Note: the PDK is modified. The flow below ran on ASAP7 with modified .lib files, in which the cells' delays, pin capacitances and power were randomly rescaled. The results are therefore not those of the original ASAP7. The other PDK files (.lef, .gds, wire RC) are unchanged.

## config.mk

```make
export PLATFORM = asap7
export DESIGN_NAME = midi_rx
export DESIGN_NICKNAME = d
export VERILOG_FILES = /design/src/rtl/midi_pkg.sv /design/src/rtl/midi_rx_uart_rx.sv /design/src/rtl/midi_rx.sv
export SDC_FILE = /design/constraint.sdc
export NUM_CORES = 1
export LEC_CHECK = 0
export BUFFER_PORTS_ARGS = -buffer_cell BUFx2_ASAP7_75t_R
export CAP_MARGIN = 15
export CORE_MARGIN = 1.2
export CORE_UTILIZATION = 60
export CORNER = WC
export DETAILED_ROUTE_END_ITERATION = 8
export PLACE_DENSITY = 0.86
export SLEW_MARGIN = 30
export SYNTH_ARGS = -nofsm -noshare
export SYNTH_HDL_FRONTEND = slang
export SYNTH_SLANG_ARGS = --single-unit
export TNS_END_PERCENT = 5
export WC_NLDM_LIB_FILES = /design/modified/asap7sc7p5t_AO_RVT_SS_nldm_211120.lib /design/modified/asap7sc7p5t_INVBUF_RVT_SS_nldm_220122.lib /design/modified/asap7sc7p5t_OA_RVT_SS_nldm_211120.lib /design/modified/asap7sc7p5t_SIMPLE_RVT_SS_nldm_211120.lib /design/modified/asap7sc7p5t_SEQ_RVT_SS_nldm_220123.lib
```

## constraint.sdc

```tcl
# times in ps, capacitances in fF
create_clock -name clk -period 1280 [get_ports clk]
set_clock_uncertainty 20 [all_clocks]
set_input_delay 0 -clock clk [delete_from_list [all_inputs] [get_ports clk]]
set_output_delay 0 -clock clk [all_outputs]
set_load 2 [all_outputs]
```

## src/rtl/midi_pkg.sv

```systemverilog
// Shared constants and state encodings for the MIDI input stage.
package midi_pkg;

  localparam logic [3:0] NOTE_OFF   = 4'h8;
  localparam logic [3:0] NOTE_ON    = 4'h9;
  localparam logic [3:0] PITCH_BEND = 4'hE;

  localparam logic [7:0] REALTIME_MIN = 8'hF8;
  localparam logic [7:0] SYSTEM_MIN   = 8'hF0;

  localparam logic [6:0]  NOTE_RST    = 7'd69;
  localparam logic [13:0] BEND_CENTRE = 14'h2000;

  typedef enum logic [1:0] {
    UartIdle,
    UartStart,
    UartData,
    UartStop
  } uart_state_e;

  typedef enum logic [1:0] {
    ParseWaitStatus,
    ParseWaitD1,
    ParseWaitD2
  } parse_state_e;

endpackage

```

## src/rtl/midi_rx_uart_rx.sv

```systemverilog
// 8N1 UART receiver with input synchroniser; one registered byte_valid or frame_err
// pulse per frame.
module uart_rx
  import midi_pkg::*;
#(
  parameter int unsigned DIV = 1024
) (
  input  logic       clk,
  input  logic       reset_n,
  input  logic       midi_in,
  output logic [7:0] rx_byte,
  output logic       byte_valid,
  output logic       frame_err
);

  localparam int unsigned CntW = $clog2(DIV);
  localparam logic [CntW-1:0] CntFull = CntW'(DIV - 1);
  localparam logic [CntW-1:0] CntHalf = CntW'(DIV / 2 - 1);

  // [1:0] is the synchroniser, [2] holds the previous synchronised value for edge detect
  logic [2:0]      sync_q;
  uart_state_e     state_q, state_d;
  logic [CntW-1:0] cnt_q, cnt_d;
  logic [2:0]      bit_q, bit_d;
  logic [7:0]      shift_q, shift_d;
  logic            valid_q, valid_d;
  logic            ferr_q, ferr_d;
  logic            rx, fall;

  assign rx   = sync_q[1];
  assign fall = sync_q[2] & ~sync_q[1];

  always_ff @(posedge clk or negedge reset_n) begin
    if (!reset_n) begin
      sync_q  <= 3'b111;
      state_q <= UartIdle;
      cnt_q   <= '0;
      bit_q   <= '0;
      shift_q <= '0;
      valid_q <= 1'b0;
      ferr_q  <= 1'b0;
    end else begin
      sync_q  <= {sync_q[1:0], midi_in};
      state_q <= state_d;
      cnt_q   <= cnt_d;
      bit_q   <= bit_d;
      shift_q <= shift_d;
      valid_q <= valid_d;
      ferr_q  <= ferr_d;
    end
  end

  always_comb begin
    state_d = state_q;
    cnt_d   = cnt_q + 1'b1;
    bit_d   = bit_q;
    shift_d = shift_q;
    valid_d = 1'b0;
    ferr_d  = 1'b0;
    unique case (state_q)
      UartIdle: begin
        cnt_d = '0;
        if (fall) state_d = UartStart;
      end
      UartStart: begin
        // Mid-start-bit check rejects short low glitches
        if (cnt_q == CntHalf) begin
          cnt_d   = '0;
          bit_d   = '0;
          state_d = rx ? UartIdle : UartData;
        end
      end
      UartData: begin
        if (cnt_q == CntFull) begin
          cnt_d   = '0;
          shift_d = {rx, shift_q[7:1]};
          bit_d   = bit_q + 3'd1;
          if (bit_q == 3'd7) state_d = UartStop;
        end
      end
      UartStop: begin
        if (cnt_q == CntFull) begin
          state_d = UartIdle;
          valid_d = rx;
          ferr_d  = ~rx;
        end
      end
      default: state_d = UartIdle;
    endcase
  end

  assign rx_byte    = shift_q;
  assign byte_valid = valid_q;
  assign frame_err  = ferr_q;

endmodule

```

## src/rtl/midi_rx.sv

```systemverilog
// MIDI input stage: decodes Note On/Off and pitch bend on one channel into
// monophonic note, bend, velocity and gate controls.
module midi_rx
  import midi_pkg::*;
#(
  parameter int unsigned CLK_HZ  = 32000000,
  parameter int unsigned BAUD    = 31250,
  parameter logic [3:0]  CHANNEL = 4'd0
) (
  input  logic        clk,
  input  logic        reset_n,
  input  logic        midi_in,
  output logic [6:0]  note,
  output logic [13:0] bend,
  output logic [6:0]  velocity,
  output logic        gate,
  output logic        note_strobe,
  output logic        frame_err
);

  localparam int unsigned DIV = CLK_HZ / BAUD;

  logic [7:0] rx_byte;
  logic       rx_valid;

  uart_rx #(
    .DIV(DIV)
  ) u_uart_rx (
    .clk       (clk),
    .reset_n   (reset_n),
    .midi_in   (midi_in),
    .rx_byte   (rx_byte),
    .byte_valid(rx_valid),
    .frame_err (frame_err)
  );

  parse_state_e pstate_q, pstate_d;
  logic [3:0]   status_q, status_d;
  logic         rs_valid_q, rs_valid_d;
  logic [6:0]   d1_q, d1_d;
  logic [6:0]   note_q, note_d;
  logic [13:0]  bend_q, bend_d;
  logic [6:0]   vel_q, vel_d;
  logic         gate_q, gate_d;
  logic         strobe_q, strobe_d;

  always_ff @(posedge clk or negedge reset_n) begin
    if (!reset_n) begin
      pstate_q   <= ParseWaitStatus;
      status_q   <= '0;
      rs_valid_q <= 1'b0;
      d1_q       <= '0;
      note_q     <= NOTE_RST;
      bend_q     <= BEND_CENTRE;
      vel_q      <= '0;
      gate_q     <= 1'b0;
      strobe_q   <= 1'b0;
    end else begin
      pstate_q   <= pstate_d;
      status_q   <= status_d;
      rs_valid_q <= rs_valid_d;
      d1_q       <= d1_d;
      note_q     <= note_d;
      bend_q     <= bend_d;
      vel_q      <= vel_d;
      gate_q     <= gate_d;
      strobe_q   <= strobe_d;
    end
  end

  always_comb begin
    pstate_d   = pstate_q;
    status_d   = status_q;
    rs_valid_d = rs_valid_q;
    d1_d       = d1_q;
    note_d     = note_q;
    bend_d     = bend_q;
    vel_d      = vel_q;
    gate_d     = gate_q;
    strobe_d   = 1'b0;
    // Realtime bytes fall through untouched
    if (rx_valid && rx_byte < REALTIME_MIN) begin
      if (rx_byte >= SYSTEM_MIN) begin
        rs_valid_d = 1'b0;
        pstate_d   = ParseWaitStatus;
      end else if (rx_byte[7]) begin
        if ((rx_byte[7:4] == NOTE_OFF || rx_byte[7:4] == NOTE_ON ||
             rx_byte[7:4] == PITCH_BEND) && rx_byte[3:0] == CHANNEL) begin
          status_d   = rx_byte[7:4];
          rs_valid_d = 1'b1;
          pstate_d   = ParseWaitD1;
        end else begin
          rs_valid_d = 1'b0;
          pstate_d   = ParseWaitStatus;
        end
      end else begin
        unique case (pstate_q)
          ParseWaitStatus: begin
            if (rs_valid_q) begin
              d1_d     = rx_byte[6:0];
              pstate_d = ParseWaitD2;
            end
          end
          ParseWaitD1: begin
            d1_d     = rx_byte[6:0];
            pstate_d = ParseWaitD2;
          end
          ParseWaitD2: begin
            pstate_d = ParseWaitD1;
            case (status_q)
              NOTE_ON: begin
                if (rx_byte[6:0] != 7'd0) begin
                  note_d   = d1_q;
                  vel_d    = rx_byte[6:0];
                  gate_d   = 1'b1;
                  strobe_d = 1'b1;
                end else if (d1_q == note_q) begin
                  gate_d = 1'b0;
                end
              end
              NOTE_OFF:   if (d1_q == note_q) gate_d = 1'b0;
              PITCH_BEND: bend_d = {rx_byte[6:0], d1_q};
              default:    ;
            endcase
          end
          default: pstate_d = ParseWaitStatus;
        endcase
      end
    end
  end

  assign note        = note_q;
  assign bend        = bend_q;
  assign velocity    = vel_q;
  assign gate        = gate_q;
  assign note_strobe = strobe_q;

endmodule

```

## asap7_excerpts/config.mk

```make
# Some lines of asap7/config.mk
# A value set with ?= is a default, which the design's own settings replace.
export DONT_USE_CELLS          = *x1p*_ASAP7* *xp*_ASAP7*
export DONT_USE_CELLS          += SDF* ICG*
export PLACE_DENSITY ?= 0.60
export MIN_ROUTING_LAYER       ?= M2
export MIN_CLK_ROUTING_LAYER   ?= M4
export MAX_ROUTING_LAYER       ?= M7
```

## asap7_excerpts/tech.lef

```lef
# Some lines of asap7/lef/asap7_tech_1x_201209.lef
LAYER M2
  TYPE ROUTING ;
  DIRECTION HORIZONTAL ;
  WIDTH 0.018 ;
  PITCH 0.045 0.036 ;
END M2
LAYER M3
  TYPE ROUTING ;
  DIRECTION VERTICAL ;
  PITCH 0.036 ;
  WIDTH 0.018 ;
END M3
LAYER M4
  TYPE ROUTING ;
  DIRECTION HORIZONTAL ;
  PITCH 0.048 ;
  WIDTH 0.024 ;
END M4
LAYER M5
  TYPE ROUTING ;
  DIRECTION VERTICAL ;
  PITCH 0.048 ;
  WIDTH 0.024 ;
END M5
LAYER M6
  TYPE ROUTING ;
  DIRECTION HORIZONTAL ;
  PITCH 0.064 ;
  WIDTH 0.032 ;
END M6
LAYER M7
  TYPE ROUTING ;
  DIRECTION VERTICAL ;
  PITCH 0.064 ;
  WIDTH 0.032 ;
  TYPE ROUTING ;
  DIRECTION VERTICAL ;
END M7
# Some lines of asap7/lef/asap7sc7p5t_28_R_1x_220121a.lef
SITE asap7sc7p5t
  CLASS CORE ;
  SIZE 0.054 BY 0.270 ;
END asap7sc7p5t
```

## asap7_excerpts/setRC.tcl

```tcl
# Some lines of asap7/setRC.tcl
# kohm/um and fF/um, for estimates until the routed wires are extracted.
set_layer_rc -layer M2 -resistance 4.62311E-02 -capacitance 1.84542E-01
set_layer_rc -layer M3 -resistance 3.63251E-02 -capacitance 1.53955E-01
set_layer_rc -layer M4 -resistance 2.03083E-02 -capacitance 1.89434E-01
set_layer_rc -layer M5 -resistance 1.93005E-02 -capacitance 1.71593E-01
set_layer_rc -layer M6 -resistance 1.18619E-02 -capacitance 1.76146E-01
set_layer_rc -layer M7 -resistance 1.25311E-02 -capacitance 1.47030E-01
set_wire_rc -signal -resistance 3.23151E-02 -capacitance 1.73323E-01
set_wire_rc -clock -resistance 5.13971E-02 -capacitance 1.44549E-01
```

## asap7_excerpts/modified/cells.lib

```liberty
/* modified .lib: these are not the original PDK's values */
/* An excerpt, not the whole library; the values are the modified ones that the flow read. Cells:
   for some kinds of gate, the type with the most instances after synthesis of the first run. Some
   cells of the worst setup path after synthesis of the first run are included. Some of that path's
   arcs have their delay table, with only the index points near the path's slews and loads. Where
   several tables fit an arc's edges, the slowest sets its delay; tables that set no delay on this
   path are left out. Further tables are examples, with their first few index points only. All files
   have the units and conditions of the first. Other cells, attributes and tables are omitted. */
/* /design/modified/asap7sc7p5t_AO_RVT_SS_nldm_211120.lib (modified) */
library (asap7sc7p5t_AO_RVT_SS_nldm_211120) {
  delay_model : table_lookup;
  capacitive_load_unit (1,ff);
  leakage_power_unit : "1pW";
  time_unit : "1ps";
  voltage_unit : "1V";
  input_threshold_pct_fall : 50;
  input_threshold_pct_rise : 50;
  nom_voltage : 0.63;
  output_threshold_pct_fall : 50;
  output_threshold_pct_rise : 50;
  slew_lower_threshold_pct_fall : 10;
  slew_lower_threshold_pct_rise : 10;
  slew_upper_threshold_pct_fall : 90;
  slew_upper_threshold_pct_rise : 90;
  lu_table_template (delay_template_7x7_x1) {
    variable_1 : input_net_transition;
    variable_2 : total_output_net_capacitance;
  }
  cell (AOI21x1_ASAP7_75t_R) {
    area : 0.11664;
    leakage_power () {
      value : 1754.51;
    }
    pin (Y) {
      direction : output;
      function : "(!A1 * !B) + (!A2 * !B)";
      timing () {
        related_pin : "A1";
        timing_sense : negative_unate;
        timing_type : combinational;
        cell_rise (delay_template_7x7_x1) {
          index_1 ("5, 10");
          index_2 ("0.36, 0.72, 1.44");
          values ( \
            "9.87649, 11.8922, 15.7734", \
            "10.8514, 12.8818, 16.8191" \
          );
        }
      }
    }
    pin (A1) {
      direction : input;
      capacitance : 1.00886;
    }
    pin (A2) {
      direction : input;
      capacitance : 0.867645;
    }
    pin (B) {
      direction : input;
      capacitance : 1.04502;
    }
  }
}
/* /design/modified/asap7sc7p5t_INVBUF_RVT_SS_nldm_220122.lib (modified) */
library (asap7sc7p5t_INVBUF_RVT_SS_nldm_211120) {
  lu_table_template (delay_template_7x7_x1) {
    variable_1 : input_net_transition;
    variable_2 : total_output_net_capacitance;
  }
  cell (BUFx2_ASAP7_75t_R) {
    area : 0.0729;
    leakage_power () {
      value : 1716.17;
    }
    pin (Y) {
      direction : output;
      function : "A";
      timing () {
        related_pin : "A";
        timing_sense : positive_unate;
        timing_type : combinational;
        cell_rise (delay_template_7x7_x1) {
          index_1 ("5, 10");
          index_2 ("1.44, 2.88, 5.76");
          values ( \
            "19.2816, 23.4668, 31.0987", \
            "20.7803, 24.9842, 32.5376" \
          );
        }
      }
    }
    pin (A) {
      direction : input;
      capacitance : 0.63819;
    }
  }
  cell (INVx1_ASAP7_75t_R) {
    area : 0.04374;
    leakage_power () {
      value : 940.52;
    }
    pin (Y) {
      direction : output;
      function : "!A";
      timing () {
        related_pin : "A";
        timing_sense : negative_unate;
        timing_type : combinational;
        cell_rise (delay_template_7x7_x1) {
          index_1 ("5, 10, 20");
          index_2 ("0.72, 1.44, 2.88");
          values ( \
            "13.4136, 19.7415, 32.2362", \
            "15.8024, 22.1739, 34.683", \
            "20.5335, 27.0389, 39.5761" \
          );
        }
      }
    }
    pin (A) {
      direction : input;
      capacitance : 0.810272;
    }
  }
}
/* /design/modified/asap7sc7p5t_OA_RVT_SS_nldm_211120.lib (modified) */
library (asap7sc7p5t_OA_RVT_SS_nldm_211120) {
  lu_table_template (delay_template_7x7_x1) {
    variable_1 : input_net_transition;
    variable_2 : total_output_net_capacitance;
  }
  power_lut_template (power_template_7x7_x1) {
    variable_1 : input_transition_time;
    variable_2 : total_output_net_capacitance;
  }
  cell (OA21x2_ASAP7_75t_R) {
    area : 0.10206;
    leakage_power () {
      value : 1921.67;
    }
    pin (Y) {
      direction : output;
      function : "(A1 * B) + (A2 * B)";
      internal_power () {
        related_pin : "B";
        when : "(!A1 * A2)";
        rise_power (power_template_7x7_x1) {
          index_1 ("5, 10, 20");
          index_2 ("1.44, 2.88");
          values ( \
            "0.198222, 0.206929", \
            "0.195448, 0.203849", \
            "0.190764, 0.198372" \
          );
        }
      }
    }
    pin (A1) {
      direction : input;
      capacitance : 0.620736;
    }
    pin (A2) {
      direction : input;
      capacitance : 0.656938;
    }
    pin (B) {
      direction : input;
      capacitance : 0.643246;
    }
  }
  cell (OA31x2_ASAP7_75t_R) {
    area : 0.2187;
    pin (Y) {
      direction : output;
      function : "(A1 * B1) + (A2 * B1) + (A3 * B1)";
      timing () {
        related_pin : "A1";
        timing_sense : positive_unate;
        timing_type : combinational;
        cell_fall (delay_template_7x7_x1) {
          index_1 ("40, 80");
          index_2 ("1.44, 2.88, 5.76");
          values ( \
            "35.6266, 40.0048, 47.1238", \
            "39.8733, 44.4357, 51.7479" \
          );
        }
      }
    }
    pin (A1) {
      direction : input;
      capacitance : 0.993592;
    }
    pin (A2) {
      direction : input;
      capacitance : 0.998745;
    }
    pin (A3) {
      direction : input;
      capacitance : 1.21495;
    }
    pin (B1) {
      direction : input;
      capacitance : 0.564051;
    }
  }
  cell (OAI21x1_ASAP7_75t_R) {
    area : 0.11664;
    pin (Y) {
      direction : output;
      function : "(!A1 * !A2) + (!B)";
      timing () {
        related_pin : "B";
        timing_sense : negative_unate;
        timing_type : combinational;
        when : "(!A1 * A2)";
        cell_rise (delay_template_7x7_x1) {
          index_1 ("10, 20, 40");
          index_2 ("0.72, 1.44, 2.88");
          values ( \
            "8.1017, 10.0799, 13.9915", \
            "10.6329, 13.0398, 16.9361", \
            "14.0358, 17.3973, 22.601" \
          );
        }
      }
    }
    pin (A1) {
      direction : input;
      capacitance : 1.24417;
    }
    pin (A2) {
      direction : input;
      capacitance : 1.05798;
    }
    pin (B) {
      direction : input;
      capacitance : 1.41275;
    }
  }
}
/* /design/modified/asap7sc7p5t_SIMPLE_RVT_SS_nldm_211120.lib (modified) */
library (asap7sc7p5t_SIMPLE_RVT_SS_nldm_211120) {
  lu_table_template (delay_template_7x7_x1) {
    variable_1 : input_net_transition;
    variable_2 : total_output_net_capacitance;
  }
  power_lut_template (power_template_7x7_x1) {
    variable_1 : input_transition_time;
    variable_2 : total_output_net_capacitance;
  }
  cell (AND3x1_ASAP7_75t_R) {
    area : 0.08748;
    leakage_power () {
      value : 1703.81;
    }
    pin (Y) {
      direction : output;
      function : "(A * B * C)";
      timing () {
        related_pin : "A";
        timing_sense : positive_unate;
        timing_type : combinational;
        cell_rise (delay_template_7x7_x1) {
          index_1 ("5, 10");
          index_2 ("0.72, 1.44, 2.88");
          values ( \
            "33.9811, 40.1628, 50.8871", \
            "35.2638, 41.4091, 52.164" \
          );
        }
      }
    }
    pin (A) {
      direction : input;
      capacitance : 0.636455;
    }
    pin (B) {
      direction : input;
      capacitance : 0.592914;
    }
    pin (C) {
      direction : input;
      capacitance : 0.591998;
    }
  }
  cell (NAND2x1_ASAP7_75t_R) {
    area : 0.08748;
    leakage_power () {
      value : 1427.86;
    }
    pin (Y) {
      direction : output;
      function : "(!A) + (!B)";
      timing () {
        related_pin : "A";
        timing_sense : negative_unate;
        timing_type : combinational;
        cell_rise (delay_template_7x7_x1) {
          index_1 ("5, 10");
          index_2 ("0.72, 1.44");
          values ( \
            "17.3606, 22.8654", \
            "19.2676, 24.8196" \
          );
        }
      }
      internal_power () {
        related_pin : "B";
        rise_power (power_template_7x7_x1) {
          index_1 ("5, 10, 20");
          index_2 ("0.72, 1.44, 2.88");
          values ( \
            "0.171866, 0.177241, 0.181152", \
            "0.164807, 0.171538, 0.1762", \
            "0.159326, 0.162957, 0.169753" \
          );
        }
      }
    }
    pin (A) {
      direction : input;
      capacitance : 1.12838;
    }
    pin (B) {
      direction : input;
      capacitance : 1.12782;
    }
  }
  cell (NOR2x1_ASAP7_75t_R) {
    area : 0.08748;
    leakage_power () {
      value : 1690.66;
    }
    pin (Y) {
      direction : output;
      function : "(!A * !B)";
      timing () {
        related_pin : "A";
        timing_sense : negative_unate;
        timing_type : combinational;
        cell_rise (delay_template_7x7_x1) {
          index_1 ("5, 10");
          index_2 ("0.72, 1.44");
          values ( \
            "12.8291, 17.1072", \
            "14.3307, 18.6405" \
          );
        }
      }
    }
    pin (A) {
      direction : input;
      capacitance : 1.01542;
    }
    pin (B) {
      direction : input;
      capacitance : 1.03211;
    }
  }
  cell (OR3x1_ASAP7_75t_R) {
    area : 0.08748;
    leakage_power () {
      value : 1249.81;
    }
    pin (Y) {
      direction : output;
      function : "(A) + (B) + (C)";
    }
    pin (A) {
      direction : input;
      capacitance : 0.719424;
    }
    pin (B) {
      direction : input;
      capacitance : 0.669283;
    }
    pin (C) {
      direction : input;
      capacitance : 0.669965;
    }
  }
  cell (OR4x1_ASAP7_75t_R) {
    area : 0.10206;
    pin (Y) {
      direction : output;
      function : "(A) + (B) + (C) + (D)";
      timing () {
        related_pin : "D";
        timing_sense : positive_unate;
        timing_type : combinational;
        cell_fall (delay_template_7x7_x1) {
          index_1 ("20, 40, 80");
          index_2 ("0.72, 1.44");
          values ( \
            "68.0637, 75.2661", \
            "71.6967, 78.9075", \
            "77.9462, 85.249" \
          );
        }
      }
    }
    pin (A) {
      direction : input;
      capacitance : 0.725724;
    }
    pin (B) {
      direction : input;
      capacitance : 0.667943;
    }
    pin (C) {
      direction : input;
      capacitance : 0.662667;
    }
    pin (D) {
      direction : input;
      capacitance : 0.687679;
    }
  }
  cell (OR5x1_ASAP7_75t_R) {
    area : 0.11664;
    pin (Y) {
      direction : output;
      function : "(A) + (B) + (C) + (D) + (E)";
      timing () {
        related_pin : "E";
        timing_sense : positive_unate;
        timing_type : combinational;
        cell_fall (delay_template_7x7_x1) {
          index_1 ("20, 40, 80");
          index_2 ("2.88, 5.76");
          values ( \
            "104.847, 125.448", \
            "108.391, 128.967", \
            "114.209, 134.823" \
          );
        }
      }
    }
    pin (A) {
      direction : input;
      capacitance : 0.632806;
    }
    pin (B) {
      direction : input;
      capacitance : 0.569508;
    }
    pin (C) {
      direction : input;
      capacitance : 0.567484;
    }
    pin (D) {
      direction : input;
      capacitance : 0.569161;
    }
    pin (E) {
      direction : input;
      capacitance : 0.617888;
    }
  }
  cell (OR5x2_ASAP7_75t_R) {
    area : 0.13122;
    pin (Y) {
      direction : output;
      function : "(A) + (B) + (C) + (D) + (E)";
      timing () {
        related_pin : "E";
        timing_sense : positive_unate;
        timing_type : combinational;
        cell_fall (delay_template_7x7_x1) {
          index_1 ("40, 80");
          index_2 ("1.44, 2.88, 5.76");
          values ( \
            "105.907, 115.203, 129.559", \
            "111.737, 121.032, 135.346" \
          );
        }
      }
    }
    pin (A) {
      direction : input;
      capacitance : 0.631915;
    }
    pin (B) {
      direction : input;
      capacitance : 0.566016;
    }
    pin (C) {
      direction : input;
      capacitance : 0.563852;
    }
    pin (D) {
      direction : input;
      capacitance : 0.566922;
    }
    pin (E) {
      direction : input;
      capacitance : 0.616383;
    }
  }
  cell (TIEHIx1_ASAP7_75t_R) {
    area : 0.04374;
    leakage_power () {
      value : 0.970527;
    }
    pin (H) {
      direction : output;
      function : "1";
    }
  }
  cell (XNOR2x2_ASAP7_75t_R) {
    area : 0.16038;
    leakage_power () {
      value : 4460.75;
    }
    pin (Y) {
      direction : output;
      function : "(A * B) + (!A * !B)";
      timing () {
        related_pin : "A";
        timing_sense : positive_unate;
        timing_type : combinational;
        when : "B";
        cell_rise (delay_template_7x7_x1) {
          index_1 ("5, 10, 20");
          index_2 ("1.44, 2.88, 5.76");
          values ( \
            "39.9601, 47.3348, 60.0769", \
            "41.6185, 48.9957, 61.7391", \
            "44.887, 52.2507, 64.9981" \
          );
        }
      }
    }
    pin (A) {
      direction : input;
      capacitance : 1.1548;
    }
    pin (B) {
      direction : input;
      capacitance : 1.09925;
    }
  }
}
/* /design/modified/asap7sc7p5t_SEQ_RVT_SS_nldm_220123.lib (modified) */
library (asap7sc7p5t_SEQ_RVT_SS_nldm_220123) {
  lu_table_template (delay_template_7x7) {
    variable_1 : input_net_transition;
    variable_2 : total_output_net_capacitance;
  }
  power_lut_template (passive_power_template_7x1) {
    variable_1 : input_transition_time;
  }
  cell (DFFASRHQNx1_ASAP7_75t_R) {
    area : 0.37908;
    leakage_power () {
      value : 5926.5;
    }
    pin (QN) {
      direction : output;
      function : "IQN";
      timing () {
        related_pin : "CLK";
        timing_sense : non_unate;
        timing_type : rising_edge;
        cell_fall (delay_template_7x7) {
          index_1 ("5, 10, 20");
          index_2 ("2.88, 5.76, 11.52");
          values ( \
            "87.271, 104.533, 131.972", \
            "88.83, 106.08, 133.55", \
            "91.9237, 109.182, 136.634" \
          );
        }
      }
    }
    pin (CLK) {
      direction : input;
      capacitance : 0.499079;
      internal_power () {
        when : "(!D * !RESETN * !SETN * !QN)";
        rise_power (passive_power_template_7x1) {
          index_1 ("5, 10");
          values ( \
            "0.354488, 0.351862" \
          );
        }
      }
    }
    pin (D) {
      direction : input;
      capacitance : 0.606983;
    }
    pin (RESETN) {
      direction : input;
      capacitance : 0.809629;
    }
    pin (SETN) {
      direction : input;
      capacitance : 1.18037;
    }
    ff (IQN,IQNN) {
      clear : "!SETN";
      clocked_on : "CLK";
      next_state : "!D";
      preset : "!RESETN";
    }
  }
}
```

The following results are with the modified .lib, not the original.
=== Word level (Yosys, flattened, before mapping) ===
Index checks and enable logic that the tools add are counted.

* Word-level logic and storage cells: 104
* Flip-flop bits (word level): 72
* Output and inout bits: 31
* Input port bits: 3

* Muxes and demuxes: 36
* Bitwise operators: 4
* Equal/unequal tests: 22
* $lt $le $gt $ge: 2
* Reduce and logical (&&, ||, !) cells: 22
* Add/subtract/negate cells: 2

{| class="wikitable"
|+ Operators with widths
! kind !! count
|-
| 10-bit one-hot mux with 3 select lines || 1
|-
| 4-bit == test (second input constant) || 6
|-
| 10-bit two-way mux || 2
|-
| 5-bit AND reduction || 4
|-
| 2-bit two-way mux || 9
|-
| 1-bit two-way mux || 16
|-
| 7-bit one-hot mux with 2 select lines || 1
|-
| 10-bit by 1-bit adder with 10-bit output (second input constant) || 1
|-
| 10-bit == test (second input constant) || 1
|-
| 10-bit by 9-bit == test with 1-bit output (second input constant) || 1
|-
| 2-bit by 1-bit != test with 1-bit output (second input constant) || 5
|-
| 8-bit greater-or-equal comparator (second input constant) || 1
|-
| 8-bit less-than comparator (second input constant) || 1
|-
| 2-bit one-hot mux with 4 select lines || 1
|-
| 2-bit nonzero test || 4
|-
| 7-bit == test || 1
|-
| 7-bit two-way mux || 1
|-
| 7-bit nonzero test || 1
|-
| 2-bit == test (second input constant) || 3
|-
| 3-bit two-way mux || 2
|-
| 2-bit one-hot mux with 3 select lines || 1
|-
| 3-bit one-hot mux with 2 select lines || 1
|-
| 2-bit AND reduction || 3
|-
| 6-bit AND reduction || 1
|-
| 14 further kinds || 20
|}

=== Depth between registers and ports, before layout ===
Gate-level depths: netlist of the first run.

* Depth after elaboration: 7
* Gate-level depth with buffers: 8
* Mapped depth without buffers: 6

=== Cells and area by module ===
A second synthesis of the first run with hierarchy kept.

* Cells, all modules: 338
* Area, all modules: 50.593 µm²

{| class="wikitable"
|+ By module, submodules not included
! module !! seq. area each (µm²) !! area each (µm²) !! times used !! cells an instance
|-
| midi_rx || 16.680 || 30.006 || 1 || 202
|-
| uart_rx || 10.614 || 20.587 || 1 || 136
|}

=== Worst setup path after synthesis of the first run ===
OpenSTA, ideal clock, no wires.

* Kind: register -> register
* From: register u_uart_rx.cnt_q[1]
* To: register u_uart_rx.state_q[1]
* Slack: 766.2 ps
* Setup time: 31.1 ps
* Data required time: 1228.9 ps
* Period minus slack after synthesis: 513.8 ps
* Data arrival time: 462.7 ps
* Path buffers: 0
* Cell stages (with the launch flop): 6
* Path through: DFFASRHQNx1 -> OR5x2 -> OR5x1 -> OA31x2 -> OR4x1 -> OAI21x1

* Word-level cells in the longest chain between the ends: 3
* Elaborated cells on any way between the ends: 6
* Classes of those cells: eq/ne (5); reduce/logical (1)

{| class="wikitable"
|+ RTL lines
! element !! line !! RTL
|-
| start: declaration || midi_rx_uart_rx.sv:23 || <nowiki>logic [CntW-1:0] cnt_q, cnt_d;</nowiki>
|-
| start signal: assignment || midi_rx_uart_rx.sv:45 || <nowiki>cnt_q <= cnt_d;</nowiki>
|-
| 10-bit == test / 10-bit by 9-bit == test with 1-bit output (equally long branches) || midi_rx_uart_rx.sv:74, midi_rx_uart_rx.sv:82, midi_rx_uart_rx.sv:67 ||
|-
| 2-bit by 1-bit != test with 1-bit output (no source line) || - ||
|-
| 5-bit AND reduction (no source line) (*) || - ||
|-
| end signal: assignment || midi_rx_uart_rx.sv:36 || <nowiki>state_q <= UartIdle;</nowiki>
|-
| end signal: assignment || midi_rx_uart_rx.sv:44 || <nowiki>state_q <= state_d;</nowiki>
|-
| end: declaration || midi_rx_uart_rx.sv:22 || <nowiki>uart_state_e state_q, state_d;</nowiki>
|}

Every way passes the cells marked *; elsewhere a longest branch is shown, timed or not.
A chain may end at the register's enable or synchronous reset.

=== Worst setup path in the final report of the first run ===
* From: register u_uart_rx.cnt_q[0]
* To: register u_uart_rx.bit_q[1]

* Word-level cells in the longest chain between the ends: 3
* Elaborated cells on any way between the ends: 5
* Classes of those cells: eq/ne (4); reduce/logical (1)

{| class="wikitable"
|+ RTL lines
! element !! line !! RTL
|-
| 10-bit == test / 10-bit by 9-bit == test with 1-bit output (equally long branches) || midi_rx_uart_rx.sv:74, midi_rx_uart_rx.sv:67 ||
|-
| 2-bit by 1-bit != test with 1-bit output (no source line) || - ||
|-
| 3-bit AND reduction (no source line) (*) || - ||
|-
| end signal: assignment || midi_rx_uart_rx.sv:46 || <nowiki>bit_q <= bit_d;</nowiki>
|-
| end: declaration || midi_rx_uart_rx.sv:24 || <nowiki>logic [2:0] bit_q, bit_d;</nowiki>
|}

Marked as above.

=== Use of the excerpt's cells after synthesis of the first run ===
{| class="wikitable"
|+ Cells by type
! cell type !! count !! total area (µm²)
|-
| DFFASRHQNx1 || 72 || 27.294
|-
| INVx1 || 57 || 2.493
|-
| NAND2x1 || 50 || 4.374
|-
| OA21x2 || 45 || 4.593
|-
| OR3x1 || 13 || 1.137
|-
| AND3x1 || 12 || 1.050
|-
| BUFx2 || 12 || 0.875
|-
| AOI21x1 || 8 || 0.933
|-
| XNOR2x2 || 7 || 1.123
|-
| OR4x1 || 7 || 0.714
|-
| OAI21x1 || 6 || 0.700
|-
| NOR2x1 || 3 || 0.262
|-
| OA31x2 || 1 || 0.219
|-
| OR5x2 || 1 || 0.131
|-
| OR5x1 || 1 || 0.117
|-
| TIEHIx1 || 1 || 0.044
|-
| types not in the excerpt (15) || 32 || 3.587
|-
| all cells || 328 || 49.645
|}

=== Cell delays on the worst setup path before layout of the first run ===
OpenSTA, ideal clock, no wires.

* Kind: register -> register
* Launch clock arrival: 0.0 ps

{| class="wikitable"
|+ Arc by arc
! cell type !! pins !! edges !! input slew (ps) !! load capacitance (fF) !! cell delay (ps) !! output arrival (ps)
|-
| DFFASRHQNx1 || CLK -> QN || rise -> fall || 0.0 || 3.49 || 89.3 || 89.3
|-
| OR5x2 || E -> Y || fall -> fall || 55.2 || 4.36 || 124.8 || 214.1
|-
| OR5x1 || E -> Y || fall -> fall || 56.2 || 3.90 || 118.0 || 332.1
|-
| OA31x2 || A1 -> Y || fall -> fall || 67.0 || 2.73 || 42.5 || 374.7
|-
| OR4x1 || D -> Y || fall -> fall || 21.8 || 1.41 || 75.3 || 450.0
|-
| OAI21x1 || B -> Y || fall -> rise || 34.9 || 0.61 || 12.7 || 462.7
|}

* Data arrival time: 462.7 ps
* Data required time: 1228.9 ps
* Slack: 766.2 ps

The following results are with the modified .lib, not the original.
==> flow_summary.html, run 1 <==
<table>
<tr><th>Metric</th><th>Value</th></tr>
<tr><th colspan="2">Route</th></tr>
<tr><td>Per-cell via count in the routed design</td><td>around 6</td></tr>
<tr><td>Count of antenna-violating nets left after detailed routing</td><td>0</td></tr>
<tr><td>Iteration-0 DRC count of the detailed router</td><td>71</td></tr>
<tr><td>Total vias in the final route</td><td>about 3.1k</td></tr>
<tr><td>Average wire length per cell after detail routing</td><td>approximately 1.6 um</td></tr>
<tr><td>Number of iterations in the first detailed-routing pass</td><td>2</td></tr>
<tr><td>Detailed Route WL</td><td>about 810 um</td></tr>
<tr><td>DRC violations left</td><td>0</td></tr>
<tr><th colspan="2">Synthesis</th></tr>
<tr><td>Sequential cell area fraction in the yosys report</td><td>0.550</td></tr>
<tr><td>Synth warnings</td><td>1</td></tr>
<tr><td>Distinct cells, synth</td><td>31</td></tr>
<tr><td>Cells after synthesis</td><td>328</td></tr>
<tr><td>Area of the mapped netlist</td><td>49.6 sq um</td></tr>
<tr><td>Per-instance average area after synthesis</td><td>0.151 sq um</td></tr>
<tr><td>#FFs+latches synth</td><td>72</td></tr>
<tr><th colspan="2">Floorplan</th></tr>
<tr><td>Die outline area</td><td>approximately 130 sq um</td></tr>
<tr><td>Boundary Pins</td><td>34</td></tr>
<tr><td>Initial core utilization</td><td>0.618</td></tr>
<tr><td>Core region area</td><td>80.4 sq um</td></tr>
<tr><td>Chip width</td><td>between 10 and 15 um</td></tr>
<tr><td>Total number of placement rows</td><td>33</td></tr>
<tr><td>Vert. Die Dim</td><td>11.5 um</td></tr>
<tr><th colspan="2">Placed design</th></tr>
<tr><td># port buffers</td><td>33</td></tr>
<tr><td>Final Wtd Congestion</td><td>around 0.55</td></tr>
<tr><td>Total half-perimeter wirelength after legalization and detailed placement</td><td>roughly 580 um</td></tr>
<tr><th colspan="2">Setup path</th></tr>
<tr><td>Critical path class</td><td>reg -&gt; reg</td></tr>
<tr><td>Launching point of the worst reg2reg path</td><td>u_uart_rx.cnt_q[0]</td></tr>
<tr><td>CP dominant cell by count</td><td>OR3x1_ASAP7_75t_R</td></tr>
<tr><td>R2r worst-path depth</td><td>5</td></tr>
<tr><td>FF-to-FF setup slack</td><td>735 ps</td></tr>
<tr><td>Destination of the worst register-to-register timing path</td><td>u_uart_rx.bit_q[1]</td></tr>
<tr><td>CP Capture Type</td><td>flop</td></tr>
<tr><td>Largest incremental delay on the critical path</td><td>about 120 ps</td></tr>
<tr><td>Library cell contributing the largest single delay on the critical path</td><td>OR5x2_ASAP7_75t_R</td></tr>
<tr><td>Critical path cell sequence</td><td>OR5x2 -&gt; OR3x1 -&gt; OR3x1 -&gt; XOR2x2 -&gt; OA21x2</td></tr>
<tr><td>Arrival time at the worst endpoint</td><td>~580 ps</td></tr>
<tr><td>Startpoint class of the critical path</td><td>flop</td></tr>
<tr><td>Combined buffer and inverter count along the critical path</td><td>0</td></tr>
<tr><td>Critical Path Fanout Max</td><td>9</td></tr>
<tr><td>Kind of cell adding the most delay to the critical path</td><td>simple AND/OR/NAND/NOR gates</td></tr>
<tr><td>CP Data Required Time</td><td>~1300 ps</td></tr>
<tr><th colspan="2">Global route</th></tr>
<tr><td>GR Layer Usage M2</td><td>0.166</td></tr>
<tr><td>Maximum number of pins on one net before global-route repair</td><td>between 40 and 50</td></tr>
<tr><td>Total track usage</td><td>0.0780</td></tr>
<tr><td>Grt total ovfl</td><td>0</td></tr>
<tr><td>M4 global-route usage</td><td>0.0286</td></tr>
<tr><td>M3 routing resource usage after global routing</td><td>0.165</td></tr>
<tr><td>First-pass GRT wire length</td><td>approximately 1.4 mm</td></tr>
<tr><td>Via count of the first global-routing pass</td><td>between 2k and 3k</td></tr>
<tr><td>Busiest layer in global routing</td><td>M2</td></tr>
<tr><th colspan="2">Timing</th></tr>
<tr><td>Period Utilization, post-route</td><td>0.426</td></tr>
<tr><td>TNS Setup</td><td>0 ps</td></tr>
<tr><td>Pins over their slew limit</td><td>0</td></tr>
<tr><td>Slew at the pin with the worst max-slew slack</td><td>176 ps</td></tr>
<tr><td>Highest achievable clock rate</td><td>between 1500 and 2000 MHz</td></tr>
<tr><td>Final worst path period need</td><td>545 ps</td></tr>
<tr><td>Hold Vio Cnt, Final</td><td>0</td></tr>
<tr><td>Tightest hold margin</td><td>around 14 ps</td></tr>
<tr><td>Unrepaired setup endpoints after global routing</td><td>no</td></tr>
<tr><td>Finish-stage setup viols</td><td>0</td></tr>
<tr><td>Worst relative slew slack</td><td>0.449</td></tr>
<tr><th colspan="2">Pwr</th></tr>
<tr><td>Power density relative to cell area</td><td>~2000 mW/mm^2</td></tr>
<tr><td>Maximum ir drop on the vdd rail</td><td>631 uV</td></tr>
<tr><td>Static leakage</td><td>~0.73 uW</td></tr>
<tr><th colspan="2">Finish</th></tr>
<tr><td>Highest-count cells in the layout ignoring fill and taps</td><td>DFFASRHQNx1_ASAP7_75t_R, TIEHIx1_ASAP7_75t_R, BUFx2_ASAP7_75t_R, INVx1_ASAP7_75t_R, NAND2x1_ASAP7_75t_R</td></tr>
<tr><td>Syn-to-layout area delta</td><td>17.8%</td></tr>
<tr><td>Number of fill cells in the layout</td><td>between 300 and 400</td></tr>
<tr><td>Fin nets</td><td>449</td></tr>
<tr><td>Final core utilization</td><td>0.728</td></tr>
<tr><td>Fraction of final layout cells sized beyond drive strength 1</td><td>0.313</td></tr>
<tr><td>Antenna diode instance count</td><td>0</td></tr>
<tr><th colspan="2">Min path</th></tr>
<tr><td>Tightest Hold Check Type</td><td>in -&gt; async</td></tr>
<tr><th colspan="2">Clocking</th></tr>
<tr><td>Maximum root-to-sink buffer count</td><td>2</td></tr>
<tr><td>Clock-pin slew on the worst setup and hold paths</td><td>51 ps</td></tr>
<tr><td>H-tree levels</td><td>3</td></tr>
<tr><td>TritonCTS Sinks</td><td>a little over 70</td></tr>
<tr><td>Num CTS Buffers</td><td>9</td></tr>
<tr><td>Insertion delay to the later sink of the worst-skew pair</td><td>roughly 80 ps</td></tr>
<tr><td>Clock tree from TritonCTS</td><td>built</td></tr>
<tr><td>Clock tree root driver cell</td><td>BUFx2_ASAP7_75t_R</td></tr>
<tr><th colspan="2">Outcome</th></tr>
<tr><td>Result of the run</td><td>completed</td></tr>
<tr><th colspan="2">Job</th></tr>
<tr><td>Number of max-cap violations</td><td>0</td></tr>
</table>
-- cells by family (layout without fill, tap and decap cells) --
logic type | Yosys count | after routing | share of synthesized area
buf+inv | 72 | 124 | 0.0746
compound gates | 66 | 66 | 0.144
other cells | 1 | 72 | 0.000881
simple gates | 106 | 106 | 0.196
xor+xnor | 11 | 11 | 0.0355
flops | 72 | 72 | 0.550
-- routing by layer --
metal / up-vias / share of wire / wire (um)
M1: 1206 / - / -
M2: 1699 / 0.34 / 274
M3: 182 / 0.54 / 437
M4: 29 / 0.096 / 78
M5: 0 / 0.028 / 23
M6: 0 / 0 / 0
M7: - / 0 / 0
-- how the worst max path moves through the flow --
| stage | to | depth (start not counted) | from | slack (ps) |
|---|---|---|---|---|
| 2_1_floorplan | u_uart_rx.state_q[1] | 5 | u_uart_rx.cnt_q[1] | 766 |
| 3_3_place_gp | u_uart_rx.bit_q[1] | 5 | u_uart_rx.cnt_q[1] | 748 |
| 3_5_place_dp | u_uart_rx.bit_q[1] | 5 | u_uart_rx.cnt_q[1] | 743 |
| 4_1_cts | u_uart_rx.bit_q[1] | 5 | u_uart_rx.cnt_q[0] | 736 |
| 5_1_grt | u_uart_rx.bit_q[1] | 5 | u_uart_rx.cnt_q[0] | 726 |
| 6_report | u_uart_rx.bit_q[1] | 5 | u_uart_rx.cnt_q[0] | 735 |
-- registers in the layout (all words and copies together) (netlist names), 2 cells and up --
name / cells
u_uart_rx.bit_q: 3
u_uart_rx.rx_byte: 8
u_uart_rx.sync_q: 3
u_uart_rx.state_q: 2
status_q: 4
u_uart_rx.cnt_q: 10
pstate_q: 2
note: 7
velocity: 7
d1_q: 7
bend: 14
-- worst reg2reg max path: stages, from the launching register on --
cell,delay (ps)
DFFASRHQNx1_ASAP7_75t_R,109
OR5x2_ASAP7_75t_R,118
OR3x1_ASAP7_75t_R,106
OR3x1_ASAP7_75t_R,73
XOR2x2_ASAP7_75t_R,67
OA21x2_ASAP7_75t_R,26
-- synthesized netlist by cell type --
| cell | n | share of area |
|---|---|---|
| OA211x2_ASAP7_75t_R | 2 | 0.0047 |
| NOR3x1_ASAP7_75t_R | 1 | 0.0032 |
| BUFx3_ASAP7_75t_R | 1 | 0.0018 |
| BUFx6f_ASAP7_75t_R | 1 | 0.0029 |
| OR2x4_ASAP7_75t_R | 1 | 0.0023 |
| DFFASRHQNx1_ASAP7_75t_R | 72 | 0.55 |
| AOI211x1_ASAP7_75t_R | 1 | 0.0035 |
| OA31x2_ASAP7_75t_R | 1 | 0.0044 |
| BUFx2_ASAP7_75t_R | 12 | 0.018 |
| NAND3x1_ASAP7_75t_R | 1 | 0.0032 |
| AOI21x1_ASAP7_75t_R | 8 | 0.019 |
| OR4x1_ASAP7_75t_R | 7 | 0.014 |
| AND4x1_ASAP7_75t_R | 4 | 0.0082 |
| OA21x2_ASAP7_75t_R | 45 | 0.093 |
| AND5x1_ASAP7_75t_R | 1 | 0.0023 |
| XNOR2x2_ASAP7_75t_R | 7 | 0.023 |
| NAND2x1_ASAP7_75t_R | 50 | 0.088 |
| OR3x1_ASAP7_75t_R | 13 | 0.023 |
| OR2x2_ASAP7_75t_R | 3 | 0.0053 |
| OR5x2_ASAP7_75t_R | 1 | 0.0026 |
| NOR2x1_ASAP7_75t_R | 3 | 0.0053 |
| TIEHIx1_ASAP7_75t_R | 1 | 0.00088 |
| OAI21x1_ASAP7_75t_R | 6 | 0.014 |
| INVx1_ASAP7_75t_R | 57 | 0.050 |
| BUFx4_ASAP7_75t_R | 1 | 0.0021 |
| AO21x2_ASAP7_75t_R | 1 | 0.0021 |
| XOR2x2_ASAP7_75t_R | 4 | 0.013 |
| OR5x1_ASAP7_75t_R | 1 | 0.0023 |
| AND3x1_ASAP7_75t_R | 12 | 0.021 |
| AND2x2_ASAP7_75t_R | 8 | 0.014 |
| AO21x1_ASAP7_75t_R | 2 | 0.0035 |
-- power by group --
part           leakage, uW  total, uW  switching (uW)  internal (uW)
Clock               0.0156       31.4            20.6           10.8
Combinational        0.513       23.7            10.5           12.7
Sequential           0.197       60.1            4.68           55.2
Total                0.726        115            35.8           78.7
-- per-stage QoR --
stage	cell area (sq um)	power, uW	worst slack, ps	instances
floorplan	52.8	83.2	766	399
global placement	56.1	83.9	748	486
detailed placement	56.3	84.3	743	488
CTS	58.5	115	736	517
global route	58.5	118	726	517
finish	58.5	115	735	517
-- layout make-up --
cell class	instances	area, sq um	share of cell area
clock buffer	10	0.729	0.0125
clock inverter	6	0.394	0.00673
inverter	57	2.51	0.0429
multi-input combinational	183	18.6	0.318
sequential	72	27.3	0.467
tap	66	1.92	0.0329
tie	72	3.15	0.0539
timing repair buffer	51	3.86	0.0661
-- timing repair --
item,4_1_cts,5_1_grt
hold buffers,13,0
setup buffers,0,0
endpoints found under the hold margin,49,0
No activity file was read; power rests on OpenSTA's default activity.
==> run 2: changes to the inputs <==
- CORE_UTILIZATION: 60 -> 59
- PLACE_DENSITY: 0.86 -> 0.85
- clock period: 1280 -> 552 ps (I/O delays scaled with it)
The following results are with the modified .lib, not the original.
==> flow_summary.html, run 2 (synthesis gave the netlist of run 1 again) <==
<table>
<tr><th>Metric</th><th>Value</th></tr>
<tr><th colspan="2">Outcome</th></tr>
<tr><td>Result of the run</td><td>completed</td></tr>
<tr><th colspan="2">Global route</th></tr>
<tr><td>Maximum number of pins on one net before global-route repair</td><td>38</td></tr>
<tr><td>First-pass GRT wire length</td><td>1.41 mm</td></tr>
<tr><td>Total track usage</td><td>0.0797</td></tr>
<tr><td>Via count of the first global-routing pass</td><td>3,014</td></tr>
<tr><td>Grt total ovfl</td><td>0</td></tr>
<tr><th colspan="2">Timing</th></tr>
<tr><td>Period Utilization, post-route</td><td>0.933</td></tr>
<tr><td>Worst relative slew slack</td><td>0.488</td></tr>
<tr><td>Unrepaired setup endpoints after global routing</td><td>no</td></tr>
<tr><td>TNS Setup</td><td>0 ps</td></tr>
<tr><td>Pins over their slew limit</td><td>0</td></tr>
<tr><td>Finish-stage setup viols</td><td>0</td></tr>
<tr><td>Hold Vio Cnt, Final</td><td>0</td></tr>
<tr><td>Highest achievable clock rate</td><td>1940 MHz</td></tr>
<tr><td>Final worst path period need</td><td>515 ps</td></tr>
<tr><td>Tightest hold margin</td><td>between 10 and 15 ps</td></tr>
<tr><td>Slew at the pin with the worst max-slew slack</td><td>164 ps</td></tr>
<tr><th colspan="2">Clocking</th></tr>
<tr><td>Clock-pin slew on the worst setup and hold paths</td><td>~50 ps</td></tr>
<tr><td>Num CTS Buffers</td><td>9</td></tr>
<tr><td>Insertion delay to the later sink of the worst-skew pair</td><td>around 81 ps</td></tr>
<tr><td>TritonCTS Sinks</td><td>72</td></tr>
<tr><td>Clock tree root driver cell</td><td>BUFx2_ASAP7_75t_R</td></tr>
<tr><td>Hold buffer count at cts</td><td>13</td></tr>
<tr><td>Maximum root-to-sink buffer count</td><td>2</td></tr>
<tr><td>H-tree levels</td><td>3</td></tr>
<tr><td>Buffers inserted during post-CTS setup optimization</td><td>0</td></tr>
<tr><td>Clock tree from TritonCTS</td><td>built</td></tr>
<tr><th colspan="2">Setup path</th></tr>
<tr><td>CP Data Required Time</td><td>roughly 580 ps</td></tr>
<tr><td>Startpoint class of the critical path</td><td>flop</td></tr>
<tr><td>Critical Path Fanout Max</td><td>5</td></tr>
<tr><td>Critical path class</td><td>reg -&gt; reg</td></tr>
<tr><td>CP Capture Type</td><td>flop</td></tr>
<tr><td>Arrival time at the worst endpoint</td><td>between 500 and 600 ps</td></tr>
<tr><th colspan="2">Pwr</th></tr>
<tr><td>Net Sw Power</td><td>between 80 and 90 uW</td></tr>
<tr><td>Switching share of total power</td><td>0.299</td></tr>
<tr><td>Internal power</td><td>between 150 and 200 uW</td></tr>
<tr><td>Power density relative to cell area</td><td>4720 mW/mm^2</td></tr>
<tr><td>Overall Power</td><td>280 uW</td></tr>
<tr><td>Register share of total power</td><td>0.490</td></tr>
<tr><td>Clk pwr share</td><td>0.298</td></tr>
<tr><td>Static leakage</td><td>0.740 uW</td></tr>
<tr><td>Portion of total power attributed to combinational logic</td><td>0.211</td></tr>
<tr><td>Maximum ir drop on the vdd rail</td><td>roughly 1500 uV</td></tr>
<tr><th colspan="2">Route</th></tr>
<tr><td>Average wire length per cell after detail routing</td><td>1.60 um</td></tr>
<tr><td>Total vias in the final route</td><td>between 3k and 4k</td></tr>
<tr><td>DRC violations left</td><td>0</td></tr>
<tr><td>Number of iterations in the first detailed-routing pass</td><td>3</td></tr>
<tr><td>Count of antenna-violating nets left after detailed routing</td><td>0</td></tr>
<tr><td>Detailed Route WL</td><td>844 um</td></tr>
<tr><td>Per-cell via count in the routed design</td><td>roughly 6.1</td></tr>
<tr><td>Iteration-0 DRC count of the detailed router</td><td>71</td></tr>
<tr><th colspan="2">Floorplan</th></tr>
<tr><td>Die outline area</td><td>around 130 sq um</td></tr>
<tr><td>Chip width</td><td>11.6 um</td></tr>
<tr><td>Core region area</td><td>roughly 80 sq um</td></tr>
<tr><td>Boundary Pins</td><td>34</td></tr>
<tr><td>Initial core utilization</td><td>0.611</td></tr>
<tr><td>Vert. Die Dim</td><td>roughly 12 um</td></tr>
<tr><td>Total number of placement rows</td><td>33</td></tr>
<tr><th colspan="2">Finish</th></tr>
<tr><td>Fraction of final layout cells sized beyond drive strength 1</td><td>0.326</td></tr>
<tr><td>Max reg flops</td><td>14</td></tr>
<tr><td>Final design instance area without fill</td><td>roughly 59 sq um</td></tr>
<tr><td>Highest-count cells in the layout ignoring fill and taps</td><td>DFFASRHQNx1_ASAP7_75t_R, TIEHIx1_ASAP7_75t_R, BUFx2_ASAP7_75t_R, INVx1_ASAP7_75t_R, NAND2x1_ASAP7_75t_R</td></tr>
<tr><td>Fin nets</td><td>between 400 and 500</td></tr>
<tr><td>Number of fill cells in the layout</td><td>approximately 420</td></tr>
<tr><td>Syn-to-layout area delta</td><td>19.5%</td></tr>
<tr><td>Antenna diode instance count</td><td>0</td></tr>
<tr><th colspan="2">Placed design</th></tr>
<tr><td># port buffers</td><td>33</td></tr>
<tr><td>Final Wtd Congestion</td><td>between 0.5 and 0.6</td></tr>
<tr><td>Standard cell area after detailed placement</td><td>approximately 57 sq um</td></tr>
<tr><td>Total half-perimeter wirelength after legalization and detailed placement</td><td>585 um</td></tr>
<tr><th colspan="2">Min path</th></tr>
<tr><td>Tightest Hold Check Type</td><td>in -&gt; async</td></tr>
<tr><th colspan="2">Job</th></tr>
<tr><td>Number of max-cap violations</td><td>0</td></tr>
</table>
## run 2: worst max-delay path: stages (launching register included)
cell and delay (ps):
DFFASRHQNx1_ASAP7_75t_R 97, OR5x2_ASAP7_75t_R 112, OR5x1_ASAP7_75t_R 120, OA31x2_ASAP7_75t_R 45, OR4x1_ASAP7_75t_R 77, OAI21x1_ASAP7_75t_R 14
## run 2: worst paths after layout
path | start | end | slack, ps | depth (start not counted)
max | u_uart_rx.cnt_q[3] | u_uart_rx.state_q[1] | 37 | 5
min | reset_n | bend[6] | 15 | 7
max reg2reg | u_uart_rx.cnt_q[3] | u_uart_rx.state_q[1] | 37 | 5
min reg2reg | u_uart_rx.sync_q[0] | u_uart_rx.sync_q[1] | 47 | 1
max in group asynchronous | reset_n | u_uart_rx.frame_err | 391 | 8
min in group clk | midi_in | u_uart_rx.sync_q[0] | 16 | 7
## run 2: power groups by stage
| stage | logic [uW] | registers, uW | clock network [uW] |
|---|---|---|---|
| after global placement | 55.9 | 141 | 0 |
| after floorplan | 54.4 | 138 | 0 |
| final | 59.2 | 137 | 83.6 |
| after global routing | 62.0 | 138 | 87.7 |
| after CTS | 59.0 | 137 | 84.2 |
| after detailed placement | 57.0 | 142 | 0 |
## run 2: layout make-up
| cell class | count | area (sq um) | share of cell area |
|---|---|---|---|
| clock inverter | 5 | 0.335 | 0.00565 |
| multi-input combinational | 183 | 18.6 | 0.314 |
| inverter | 57 | 2.51 | 0.0423 |
| timing repair buffer | 60 | 4.51 | 0.0759 |
| sequential | 72 | 27.3 | 0.460 |
| tap | 66 | 1.92 | 0.0324 |
| clock buffer | 11 | 1.01 | 0.0170 |
| tie | 72 | 3.15 | 0.0531 |
## run 2: per-layer routing
layer / vias up / wire length [um] / track usage
M1: 1224 / - / -
M2: 1789 / 294 / 0.174
M3: 168 / 453 / 0.171
M4: 28 / 73 / 0.0180
M5: 0 / 22 / 0.0266
M6: 0 / 0 / 0
M7: - / 0 / 0
## run 2: per-stage QoR
| step | cells | utilization | worst slack, ps |
|---|---|---|---|
| after floorplan | 399 | - | 38.2 |
| after global placement | 497 | 0.700 | 53.1 |
| after detailed placement | 497 | 0.700 | 46.3 |
| after CTS | 526 | 0.730 | 37.4 |
| after global routing | 526 | 0.730 | 26.4 |
| final | 526 | 0.730 | 36.9 |
